==> src/rtl/frog_ctrl_if.sv <==
// Signal bundle between the frog controller, its button/collision sources and the sprite renderer.
interface frog_ctrl_if;
   logic       frame_tick;
   logic       btn_up;
   logic       btn_down;
   logic       btn_left;
   logic       btn_right;
   logic       hit;
   logic [9:0] frog_x;
   logic [9:0] frog_y;
   logic [9:0] frog_size;
   logic       hopping;
   logic       dead;
   logic       game_over;
   logic [1:0] lives;
   logic [7:0] score;

   modport master (
      output frame_tick, btn_up, btn_down, btn_left, btn_right, hit,
      input  frog_x, frog_y, frog_size, hopping, dead, game_over, lives, score
   );

   modport slave (
      input  frame_tick, btn_up, btn_down, btn_left, btn_right, hit,
      output frog_x, frog_y, frog_size, hopping, dead, game_over, lives, score
   );
endinterface

==> src/rtl/frog_ctrl.sv <==
// Frog movement/life controller: animated 32 px hops, death/respawn, lives and goal scoring.
// Optional macro FROG_WRAP_EN: horizontal hops past a bound wrap to the opposite bound.
module frog_ctrl #(
   parameter int unsigned FROG_SIZE    = 32,
   parameter int unsigned STEP         = 32,
   parameter int unsigned HOP_FRAMES   = 4,
   parameter int unsigned START_X      = 304,
   parameter int unsigned START_Y      = 448,
   parameter int unsigned MIN_X        = 0,
   parameter int unsigned MAX_X        = 608,
   parameter int unsigned MIN_Y        = 0,
   parameter int unsigned MAX_Y        = 448,
   parameter int unsigned DEATH_FRAMES = 30,
   parameter int unsigned LIVES        = 3
) (
   input  logic        clk,
   input  logic        reset,
   frog_ctrl_if.slave  bus
);

   localparam logic [1:0] S_IDLE = 2'd0;
   localparam logic [1:0] S_HOP  = 2'd1;
   localparam logic [1:0] S_DEAD = 2'd2;
   localparam logic [1:0] S_OVER = 2'd3;

   localparam logic [1:0] D_UP    = 2'd0;
   localparam logic [1:0] D_DOWN  = 2'd1;
   localparam logic [1:0] D_LEFT  = 2'd2;
   localparam logic [1:0] D_RIGHT = 2'd3;

   localparam int unsigned HC_W = $clog2(HOP_FRAMES + 1);
   localparam int unsigned DC_W = $clog2(DEATH_FRAMES + 1);

   localparam logic [9:0]        MOVE      = 10'(STEP / HOP_FRAMES);
   localparam logic signed [11:0] STEP_S   = 12'(STEP);
   localparam logic signed [11:0] MIN_X_S  = 12'(MIN_X);
   localparam logic signed [11:0] MAX_X_S  = 12'(MAX_X);
   localparam logic signed [11:0] MIN_Y_S  = 12'(MIN_Y);
   localparam logic signed [11:0] MAX_Y_S  = 12'(MAX_Y);

   logic [1:0]      state;
   logic [9:0]      x_q, y_q;
   logic [1:0]      lives_q;
   logic [7:0]      score_q;
   logic [3:0]      btn_q, pend_q;
   logic [1:0]      dir_q;
   logic [HC_W-1:0] hop_cnt_q;
   logic [DC_W-1:0] death_cnt_q;
   logic            wrap_q;

   logic [3:0]        btn_now, btn_rise, req;
   logic [1:0]        sel_dir;
   logic              sel_valid;
   logic signed [11:0] cur_x_s, cur_y_s, tgt_x, tgt_y;
   logic              x_ok, y_ok, wrap_hop;
   logic [9:0]        x_move, y_move;
   logic [1:0]        lives_dec;
   logic [7:0]        score_inc;

   // Bit order {up, down, left, right} matches the direction priority.
   assign btn_now  = {bus.btn_up, bus.btn_down, bus.btn_left, bus.btn_right};
   assign btn_rise = btn_now & ~btn_q;
   assign req      = pend_q | btn_rise;
   assign cur_x_s  = $signed({2'b00, x_q});
   assign cur_y_s  = $signed({2'b00, y_q});

   assign lives_dec = (lives_q == 2'd0) ? 2'd0 : lives_q - 2'd1;
   assign score_inc = (score_q == 8'hFF) ? score_q : score_q + 8'd1;

   always_comb begin
      sel_valid = 1'b1;
      sel_dir   = D_UP;
      if (req[3])      sel_dir = D_UP;
      else if (req[2]) sel_dir = D_DOWN;
      else if (req[1]) sel_dir = D_LEFT;
      else if (req[0]) sel_dir = D_RIGHT;
      else             sel_valid = 1'b0;
   end

   // Full hop target is bounds-checked up front so the 8 px steps never leave range.
   always_comb begin
      tgt_x = cur_x_s;
      tgt_y = cur_y_s;
      case (sel_dir)
         D_UP:    tgt_y = cur_y_s - STEP_S;
         D_DOWN:  tgt_y = cur_y_s + STEP_S;
         D_LEFT:  tgt_x = cur_x_s - STEP_S;
         default: tgt_x = cur_x_s + STEP_S;
      endcase
      x_ok = (tgt_x >= MIN_X_S) && (tgt_x <= MAX_X_S);
      y_ok = (tgt_y >= MIN_Y_S) && (tgt_y <= MAX_Y_S);
`ifdef FROG_WRAP_EN
      wrap_hop = sel_valid && sel_dir[1] && !x_ok;
`else
      wrap_hop = 1'b0;
`endif
   end

   always_comb begin
      x_move = x_q;
      y_move = y_q;
      case (dir_q)
         D_UP:    y_move = y_q - MOVE;
         D_DOWN:  y_move = y_q + MOVE;
         D_LEFT:  x_move = x_q - MOVE;
         default: x_move = x_q + MOVE;
      endcase
   end

   always_ff @(posedge clk) begin
      if (reset) begin
         state       <= S_IDLE;
         x_q         <= 10'(START_X);
         y_q         <= 10'(START_Y);
         lives_q     <= 2'(LIVES);
         score_q     <= '0;
         btn_q       <= '0;
         pend_q      <= '0;
         dir_q       <= D_UP;
         hop_cnt_q   <= '0;
         death_cnt_q <= '0;
         wrap_q      <= 1'b0;
      end else begin
         btn_q <= btn_now;
         case (state)
            S_IDLE: begin
               pend_q <= pend_q | btn_rise;
               if (bus.frame_tick) begin
                  pend_q <= '0;
                  if (bus.hit) begin
                     state       <= S_DEAD;
                     lives_q     <= lives_dec;
                     death_cnt_q <= '0;
                  end else if (sel_valid && ((x_ok && y_ok) || wrap_hop)) begin
                     state     <= S_HOP;
                     dir_q     <= sel_dir;
                     hop_cnt_q <= '0;
                     wrap_q    <= wrap_hop;
                  end
               end
            end
            S_HOP: begin
               pend_q <= '0;
               if (bus.frame_tick) begin
                  if (bus.hit) begin
                     state       <= S_DEAD;
                     lives_q     <= lives_dec;
                     death_cnt_q <= '0;
                     wrap_q      <= 1'b0;
                  end else if (wrap_q) begin
                     x_q    <= (dir_q == D_LEFT) ? 10'(MAX_X) : 10'(MIN_X);
                     wrap_q <= 1'b0;
                     state  <= S_IDLE;
                  end else begin
                     x_q       <= x_move;
                     y_q       <= y_move;
                     hop_cnt_q <= hop_cnt_q + 1'b1;
                     if (hop_cnt_q == HC_W'(HOP_FRAMES - 1)) begin
                        state <= S_IDLE;
                        if (y_move == 10'(MIN_Y)) begin
                           score_q <= score_inc;
                           x_q     <= 10'(START_X);
                           y_q     <= 10'(START_Y);
                        end
                     end
                  end
               end
            end
            S_DEAD: begin
               pend_q <= '0;
               if (bus.frame_tick) begin
                  if (death_cnt_q == DC_W'(DEATH_FRAMES - 1)) begin
                     if (lives_q != 2'd0) begin
                        state <= S_IDLE;
                        x_q   <= 10'(START_X);
                        y_q   <= 10'(START_Y);
                     end else begin
                        state <= S_OVER;
                     end
                  end else begin
                     death_cnt_q <= death_cnt_q + 1'b1;
                  end
               end
            end
            default: begin
               pend_q <= '0;
               if (btn_rise[3]) begin
                  state   <= S_IDLE;
                  lives_q <= 2'(LIVES);
                  score_q <= '0;
                  x_q     <= 10'(START_X);
                  y_q     <= 10'(START_Y);
               end
            end
         endcase
      end
   end

   assign bus.frog_x    = x_q;
   assign bus.frog_y    = y_q;
   assign bus.frog_size = 10'(FROG_SIZE);
   assign bus.hopping   = (state == S_HOP);
   assign bus.dead      = (state == S_DEAD);
   assign bus.game_over = (state == S_OVER);
   assign bus.lives     = lives_q;
   assign bus.score     = score_q;

endmodule

==> src/flat_wrapper.sv <==
// flat-port wrapper written by rule: the top's interface ports become plain ports
module frog_ctrl_flat 
#(
   parameter int unsigned FROG_SIZE    = 32,
   parameter int unsigned STEP         = 32,
   parameter int unsigned HOP_FRAMES   = 4,
   parameter int unsigned START_X      = 304,
   parameter int unsigned START_Y      = 448,
   parameter int unsigned MIN_X        = 0,
   parameter int unsigned MAX_X        = 608,
   parameter int unsigned MIN_Y        = 0,
   parameter int unsigned MAX_Y        = 448,
   parameter int unsigned DEATH_FRAMES = 30,
   parameter int unsigned LIVES        = 3
)
  (clk, reset, bus_frame_tick, bus_btn_up, bus_btn_down, bus_btn_left, bus_btn_right, bus_hit, bus_frog_x, bus_frog_y, bus_frog_size, bus_hopping, bus_dead, bus_game_over, bus_lives, bus_score);
  frog_ctrl_if bus_i ();
  input  logic clk;
  input  logic reset;
  input wire logic [$bits(bus_i.frame_tick)-1:0] bus_frame_tick;
  input wire logic [$bits(bus_i.btn_up)-1:0] bus_btn_up;
  input wire logic [$bits(bus_i.btn_down)-1:0] bus_btn_down;
  input wire logic [$bits(bus_i.btn_left)-1:0] bus_btn_left;
  input wire logic [$bits(bus_i.btn_right)-1:0] bus_btn_right;
  input wire logic [$bits(bus_i.hit)-1:0] bus_hit;
  output wire logic [$bits(bus_i.frog_x)-1:0] bus_frog_x;
  output wire logic [$bits(bus_i.frog_y)-1:0] bus_frog_y;
  output wire logic [$bits(bus_i.frog_size)-1:0] bus_frog_size;
  output wire logic [$bits(bus_i.hopping)-1:0] bus_hopping;
  output wire logic [$bits(bus_i.dead)-1:0] bus_dead;
  output wire logic [$bits(bus_i.game_over)-1:0] bus_game_over;
  output wire logic [$bits(bus_i.lives)-1:0] bus_lives;
  output wire logic [$bits(bus_i.score)-1:0] bus_score;
  assign bus_i.frame_tick = bus_frame_tick;
  assign bus_i.btn_up = bus_btn_up;
  assign bus_i.btn_down = bus_btn_down;
  assign bus_i.btn_left = bus_btn_left;
  assign bus_i.btn_right = bus_btn_right;
  assign bus_i.hit = bus_hit;
  assign bus_frog_x = bus_i.frog_x;
  assign bus_frog_y = bus_i.frog_y;
  assign bus_frog_size = bus_i.frog_size;
  assign bus_hopping = bus_i.hopping;
  assign bus_dead = bus_i.dead;
  assign bus_game_over = bus_i.game_over;
  assign bus_lives = bus_i.lives;
  assign bus_score = bus_i.score;
  frog_ctrl #(.FROG_SIZE(FROG_SIZE), .STEP(STEP), .HOP_FRAMES(HOP_FRAMES), .START_X(START_X), .START_Y(START_Y), .MIN_X(MIN_X), .MAX_X(MAX_X), .MIN_Y(MIN_Y), .MAX_Y(MAX_Y), .DEATH_FRAMES(DEATH_FRAMES), .LIVES(LIVES)) u_core (.clk(clk), .reset(reset), .bus(bus_i));
endmodule
==> config.mk <==
export PLATFORM = ihp-sg13g2
export DESIGN_NAME = frog_ctrl_flat
export DESIGN_NICKNAME = d
export VERILOG_FILES = /design/src/rtl/frog_ctrl_if.sv /design/src/rtl/frog_ctrl.sv /design/src/flat_wrapper.sv
export SDC_FILE = /design/constraint.sdc
export NUM_CORES = 1
export LEC_CHECK = 0
export BUFFER_PORTS_ARGS = -buffer_cell sg13g2_buf_2
export CORE_ASPECT_RATIO = 1.1
export CORE_UTILIZATION = 45
export CTS_CLUSTER_DIAMETER = 50
export DETAILED_ROUTE_END_ITERATION = 7
export PLACE_DENSITY_LB_ADDON = 0.05
export SLEW_MARGIN = 40
export SYNTH_ARGS = -nofsm -noshare
export SYNTH_HDL_FRONTEND = slang
export SYNTH_SLANG_ARGS = --single-unit
==> constraint.sdc <==
create_clock -name clk -period 2.78 [get_ports clk]
set_input_delay 0.556 -clock clk [delete_from_list [all_inputs] [get_ports clk]]
set_output_delay 0.556 -clock clk [all_outputs]
set_load 0.05 [all_outputs]
# --- Word-level counts from Yosys, hierarchy flattened ---
# Index checks and enable logic that the tools add are counted.
classes:
  n_mux: 75
  addsub: 12
  bitwise_logic: 7
  n_lt_le_gt_ge: 4
  n_eq_ne: 27
  n_reduce_logical: 30
ops:
  columns: ["cell", "n"]
  rows:
  - ["$mux W10", 19]
  - ["$pmux W10 S3", 2]
  - ["$mux W8", 7]
  - ["$pmux W12 S2", 2]
  - ["$pmux W10 S2", 2]
  - ["$mux W2", 19]
  - ["$ge A12 B1 Y1 const B", 2]
  - ["$add A10 B6 Y11 const B", 2]
  - ["$sub A10 B6 Y11 const B", 2]
  - ["$reduce_and A7 Y1", 3]
  - ["$add A10 B4 Y10 const B", 2]
  - ["$mux W5", 4]
  - ["$sub A10 B4 Y10 const B", 2]
  - ["$mux W3", 6]
  - ["$ne A2 B2 Y1 const B", 8]
  - ["$pmux W8 S2", 1]
  - ["$reduce_and A8 Y1", 2]
  - ["$ne A2 B1 Y1 const B", 7]
  - ["$le A12 B10 Y1 const B", 1]
  - ["$le A12 B11 Y1 const B", 1]
  - ["$logic_not A10 Y1", 1]
  - ["$pmux W5 S2", 1]
  - ["$reduce_and A5 Y1", 2]
  - ["$reduce_bool A2 Y1", 5]
  - ["other kinds (27)", 52]
word_totals:
  output_inout_bits: 43
  in_bits: 8
  wordCells: 166
  regBits: 51

# --- Logic depth before layout (Yosys ltp) ---
depth:
  word_depth: 18
  depth_mapped: 10
  depth_no_buf: 8

# --- Least setup slack after synthesis ---
# No wires, ideal clock.
synth_timing:
  kind: "input to register"
  start: "input port bus_btn_down"
  end: "register u_core.dir_q[0]"
  setup_time_ns: 0.122
  path_slack_ns: 1.041
  required_ns: 2.658
  cell_stages: 8
  arrival_time_ns: 1.618
  path_buffers: 1
  path_cell_list: "nand2b_1 -> and4_1 -> buf_1 -> and3_1 -> nor4_1 -> or3_1 -> a221oi_1 -> mux2_1"
synth_via:
  elab_chain_len: 12
  elab_cells_between_ends: 21
  classes_between: "4 x order compare; 2 x eq/ne; 6 x mux; 2 x bitwise; 7 x reduce/logical"
synth_rtl:
  columns: ["element", "line_no", "text"]
  rows:
  - ["from (decl)", "flat_wrapper.sv:22", "input wire logic [$bits(bus_i.btn_down)-1:0] bus_btn_down;"]
  - ["$and A4 B4 Y4 (*)", "frog_ctrl.sv:62", "assign btn_rise = btn_now & ~btn_q;"]
  - ["$or A4 B4 Y4 (*)", "frog_ctrl.sv:63", "assign req = pend_q | btn_rise;"]
  - ["$mux W2", "frog_ctrl.sv:74", "else if (req[2]) sel_dir = D_DOWN;"]
  - ["$mux W2", "frog_ctrl.sv:73", "if (req[3]) sel_dir = D_UP;"]
  - ["$eq A2 B1 Y1 or $logic_not A2 Y1 (tied branches)", "frog_ctrl.sv:84", "case (sel_dir)"]
  - ["$reduce_or A2 Y1 (no source line)", null, null]
  - ["$pmux W12 S2", "frog_ctrl.sv:84", null]
  - ["$ge A12 B1 Y1 or $le A12 B11 Y1 (tied branches)", "frog_ctrl.sv:90", "x_ok = (tgt_x >= MIN_X_S) && (tgt_x <= MAX_X_S);"]
  - ["$logic_and A1 B1 Y1", "frog_ctrl.sv:90", null]
  - ["$logic_and A1 B1 Y1 (2 in a row)", "frog_ctrl.sv:134", "end else if (sel_valid && ((x_ok && y_ok) || wrap_hop)) begin"]
  - ["$reduce_and A4 Y1 (no source line)", null, null]
  - ["to (signal assigned)", "frog_ctrl.sv:136", "dir_q <= sel_dir;"]
  - ["to (decl)", "frog_ctrl.sv:46", "logic [1:0] dir_q;"]
# Mark *: on every way between the ends. The rest lies on a longest branch, timed or not.
# A chain may end at the register's enable or synchronous reset.

# --- Worst setup path in the final report ---
layout_timing:
  start: "register u_core.y_q[3] (netlist: u_core.bus.frog_y[3])"
  end: "register u_core.score_q[2] (netlist: u_core.bus.score[2])"
layout_via:
  elab_chain_len: 5
  elab_cells_between_ends: 6
  classes_between: "2 x add/sub; 1 x eq/ne; 1 x mux; 2 x reduce/logical"
layout_rtl:
  columns: ["element", "line_no", "text"]
  rows:
  - ["from (decl)", "frog_ctrl.sv:42", "logic [9:0] x_q, y_q;"]
  - ["from (signal assigned)", "frog_ctrl.sv:114", "y_q <= 10'(START_Y);"]
  - ["from (signal assigned)", "frog_ctrl.sv:156", "y_q <= y_move;"]
  - ["from (signal assigned)", "frog_ctrl.sv:163", "y_q <= 10'(START_Y);"]
  - ["$add A10 B4 Y10 or $sub A10 B4 Y10 (tied branches)", "frog_ctrl.sv:104, frog_ctrl.sv:103", null]
  - ["$pmux W10 S2 (*)", "frog_ctrl.sv:102", "case (dir_q)"]
  - ["$logic_not A10 Y1 (*)", "frog_ctrl.sv:160", "if (y_move == 10'(MIN_Y)) begin"]
  - ["$ne A2 B1 Y1 (no source line) (*)", null, null]
  - ["$reduce_and A8 Y1 (no source line) (*)", null, null]
  - ["to (signal assigned)", "frog_ctrl.sv:161", "score_q <= score_inc;"]
  - ["to (decl)", "frog_ctrl.sv:44", "logic [7:0] score_q;"]
# Marks and branches as above.

==> key figures <==
Status
  – Status: completed

Setup path
  – Kind of end point of the critical path: flip-flop
  – Critical Path Source: u_core.bus.frog_y[3]
  – Crit-path most repeated cell: buf_1
  – Worst path cell trace: buf_1 -> buf_1 -> and3_2 -> a22oi_1 -> o21ai_1 -> nand4_1 -> nor2_2 -> buf_1 -> nand4_1 -> mux2_1
  – WP data arrival: 2.24 ns
  – CP delay by family, top: simple AND/OR/NAND/NOR gates
  – RR Startpoint: u_core.bus.frog_y[3]
  – Critical Path Fanout Max: 7
  – Peak per-stage delay on the critical path: 0.33 ns
  – Setup CP Type: flip-flop to flip-flop
  – Stages on the worst setup path: 10
  – CP Buf/Inv Count: 3
  – Required @ worst endpoint: 2.90 ns
  – Path depth of the worst reg2reg path: 10
  – Startpoint types: flip-flop
  – CP max stage cell: nand4_1

STA
  – Worst-Margin Slew: 0.361 ns
  – Slew Viols, Final: 0
  – Unrepaired setup endpoints after global routing: no
  – Setup violators final: 0
  – Rel. slew slack: 0.856
  – Fin. Hold Viols: 0
  – Final Skew: 0.00845 ns
  – Tcrit/Tclk final: 0.764
  – Fmax: 471 MHz
  – Max-fanout violation count: 0
  – TNS Setup: 0 ns
  – Min Clock Period, post-route: 2.12 ns

Layout
  – FF/Latch Area: 0.00216 mm^2
  – Fillers: 852
  – Area occupied by multi-input gates: 0.00344 mm^2
  – Non-filler cells, final: 549
  – Antenna fix cells: 0
  – Nets: 555
  – Share of layout cells above drive strength 1: 0.0947
  – Area growth from synthesis to layout: 8.18%
  – Final Core Density: 0.502

Logic synthesis
  – Number of synthesized register bits: 44
  – Register area share after synthesis: 0.342
  – Syn Area/Cell: 13.5 um^2
  – Most common flop cell mapped by yosys: dfrbpq_1
  – Cell area after synthesis: 0.00630 mm^2
  – Yosys cell types: 39
  – Ys Warns: 1
  – Post-Synthesis Cells: 468

Drt
  – Residual DRC count: 0
  – DR vias: 3387
  – Via-to-Cell Ratio: 6.17
  – Drt total wl: 13200 um
  – DRT iter0 DRCs: 254
  – Drt pass-1 iters: 4
  – Avg WL per Cell: 24.1 um
  – Routed Antenna Nets: 0

CTS
  – Clock Latency Late Sink: 0.24 ns
  – CTS H-tree lvls: 3
  – Sink Count: 44
  – CTS Buf Count: 9
  – Post-CTS sizing: 0
  – CTS tree: done
  – Clock root buffer: buf_4
  – Hold buffers post-CTS: 0
  – Clock slew at reported path FFs: 0.05 ns
  – Post-CTS setup buffer count: 0
  – Clk buf depth: 2

Die
  – Row count: 32
  – Die Area: 0.0235 mm^2
  – Ports: 51
  – Number of well taps: 0
  – Core area: 0.0136 mm^2
  – Die height: 159 um
  – Initial core utilization: 0.464
  – Die Width: 148 um

Place
  – Number of I/O port buffers: 34
  – DP Wirelength: 10500 um
  – GPL Wtd Cong: 0.510
  – Post-placement cell count: 536

Power
  – Leak pwr: 438 nW
  – Pwr Density: 192 mW/mm^2
  – VDD IR max: 1750 uV

Global route
  – Grt total ovfl: 0
  – Largest net degree at the start of global routing: 9
  – Initial antenna violation count: 0
  – Vias in the first global route: 3309
  – GRT Resource Usage Total: 0.0781
  – Global-route wire length before repair: 21200 um

Job
  – Maxcap violations: 0

Hold path
  – Hold Path Class: flip-flop to flip-flop
  – Hold depth: 2
  – HP Start: u_core.death_cnt_q[4]
-- per-stage QoR --
stage	hold slack [ns]	worst slack, ns	power [W]	cell area, um^2
final	0.316	0.657	0.00131	6820
after global routing	0.337	0.495	0.00136	6820
after CTS	0.320	0.675	0.00132	6820
after detailed placement	0.306	0.677	0.00103	6670
after global placement	0.310	0.730	0.00103	6670
after floorplan	0.286	1.04	0.00101	6720
-- placed cells by master, fill, tap and decap left out, types with 2 or more instances in the layout --
cell      Yosys  final
buf_2        10     34
nand3_1      19     19
inv_1        19     23
dfrbpq_1     44     44
nor3_1       23     23
a221oi_1      5      5
o21ai_1      33     33
a21oi_1      38     38
nand2_1      31     31
nor2b_1      15     15
tiehi         1     45
and4_1        8      8
a21oi_2       2      2
a22oi_1      16     16
and2_1       20     20
nand4_1      15     15
buf_1        34     31
tielo         1     15
nor2_1       41     41
or2_1        10     10
nand3b_1      4      4
and3_1        7      7
nand2b_1     12     12
buf_4         3      9
nor4_2        2      2
or4_1         2      2
a21o_1        9      9
or3_1         6      6
xnor2_1       2      2
nor4_1       12     12
xor2_1        3      3
mux2_1        8      8
-- flip-flops by register name (all words and copies together) (netlist names), 3 cells and up --
name and cells:
u_core.bus.frog_y 7, u_core.hop_cnt_q 3, u_core.bus.frog_x 7, u_core.btn_q 4
u_core.death_cnt_q 5, u_core.pend_q 4, u_core.bus.score 8
-- worst reg2reg max path: stages (launching register included) --
cell      delay (ns)
dfrbpq_1        0.24
buf_1           0.14
buf_1           0.15
and3_2          0.17
a22oi_1         0.11
o21ai_1         0.12
nand4_1         0.33
nor2_2          0.20
buf_1           0.22
nand4_1         0.16
mux2_1          0.16
-- cells in the mapped netlist (2+ instances only) --
cell | n | area, um^2
dfrbpq_1 | 44 | 2160
a22oi_1 | 16 | 174
nor2b_1 | 15 | 136
and3_1 | 7 | 88.9
a221oi_1 | 5 | 72.6
o21ai_1 | 33 | 299
nand4_1 | 15 | 163
nor2_1 | 41 | 298
buf_2 | 10 | 90.7
and2_1 | 20 | 181
buf_4 | 3 | 43.5
or4_1 | 2 | 29.0
and4_1 | 8 | 116
inv_1 | 19 | 103
nand2_1 | 31 | 225
or3_1 | 6 | 76.2
a21o_1 | 9 | 114
xnor2_1 | 2 | 29.0
nand3b_1 | 4 | 50.8
xor2_1 | 3 | 43.5
nand2b_1 | 12 | 109
nor4_1 | 12 | 131
buf_8 | 7 | 165
nand3_1 | 19 | 172
nor4_2 | 2 | 43.5
or2_1 | 10 | 90.7
a21oi_1 | 38 | 345
buf_1 | 34 | 247
nor3_1 | 23 | 209
a21oi_2 | 2 | 29.0
mux2_1 | 8 | 145
-- path summary, 6_finish.rpt --
kind,endpoint,slack [ns]
hold / removal,u_core.death_cnt_q[4],0.32
setup reg to reg,u_core.bus.score[2],0.66
hold reg to reg,u_core.death_cnt_q[4],0.32
setup / recovery,u_core.bus.score[2],0.66
-- metal layers --
layer | vias to the layer above | wire, um | GRT usage
Metal1 | 1762 | - | -
Metal2 | 1534 | 7060 | 0.208
Metal3 | 91 | 5530 | 0.114
Metal4 | 0 | 637 | 0
Metal5 | - | 0 | 0
-- power by group --
part           internal (W)  total, W  switching, W
logic             0.0000461  0.000164      0.000118
registers          0.000854  0.000861    0.00000728
clock network      0.000124  0.000281      0.000157
-- layout make-up --
type,count,share of cell area
inverter,19,0.0152
clock buffer,9,0.0192
clock inverter,4,0.00319
timing repair buffer,65,0.0782
tie,60,0.0639
sequential,44,0.316
multi-input combinational,348,0.504
-- cells by family after synthesis --
family | count (synthesis) | share of synthesized area
AOI/OAI and AO/OA | 103 | 0.164
DFF | 44 | 0.342
and+or+nand+nor | 232 | 0.347
buffers and inverters | 74 | 0.110
other | 2 | 0.00230
muxes | 8 | 0.0230
xor gates and xnor gates | 5 | 0.0115
Note: power is estimated with default switching activity, not from simulation.
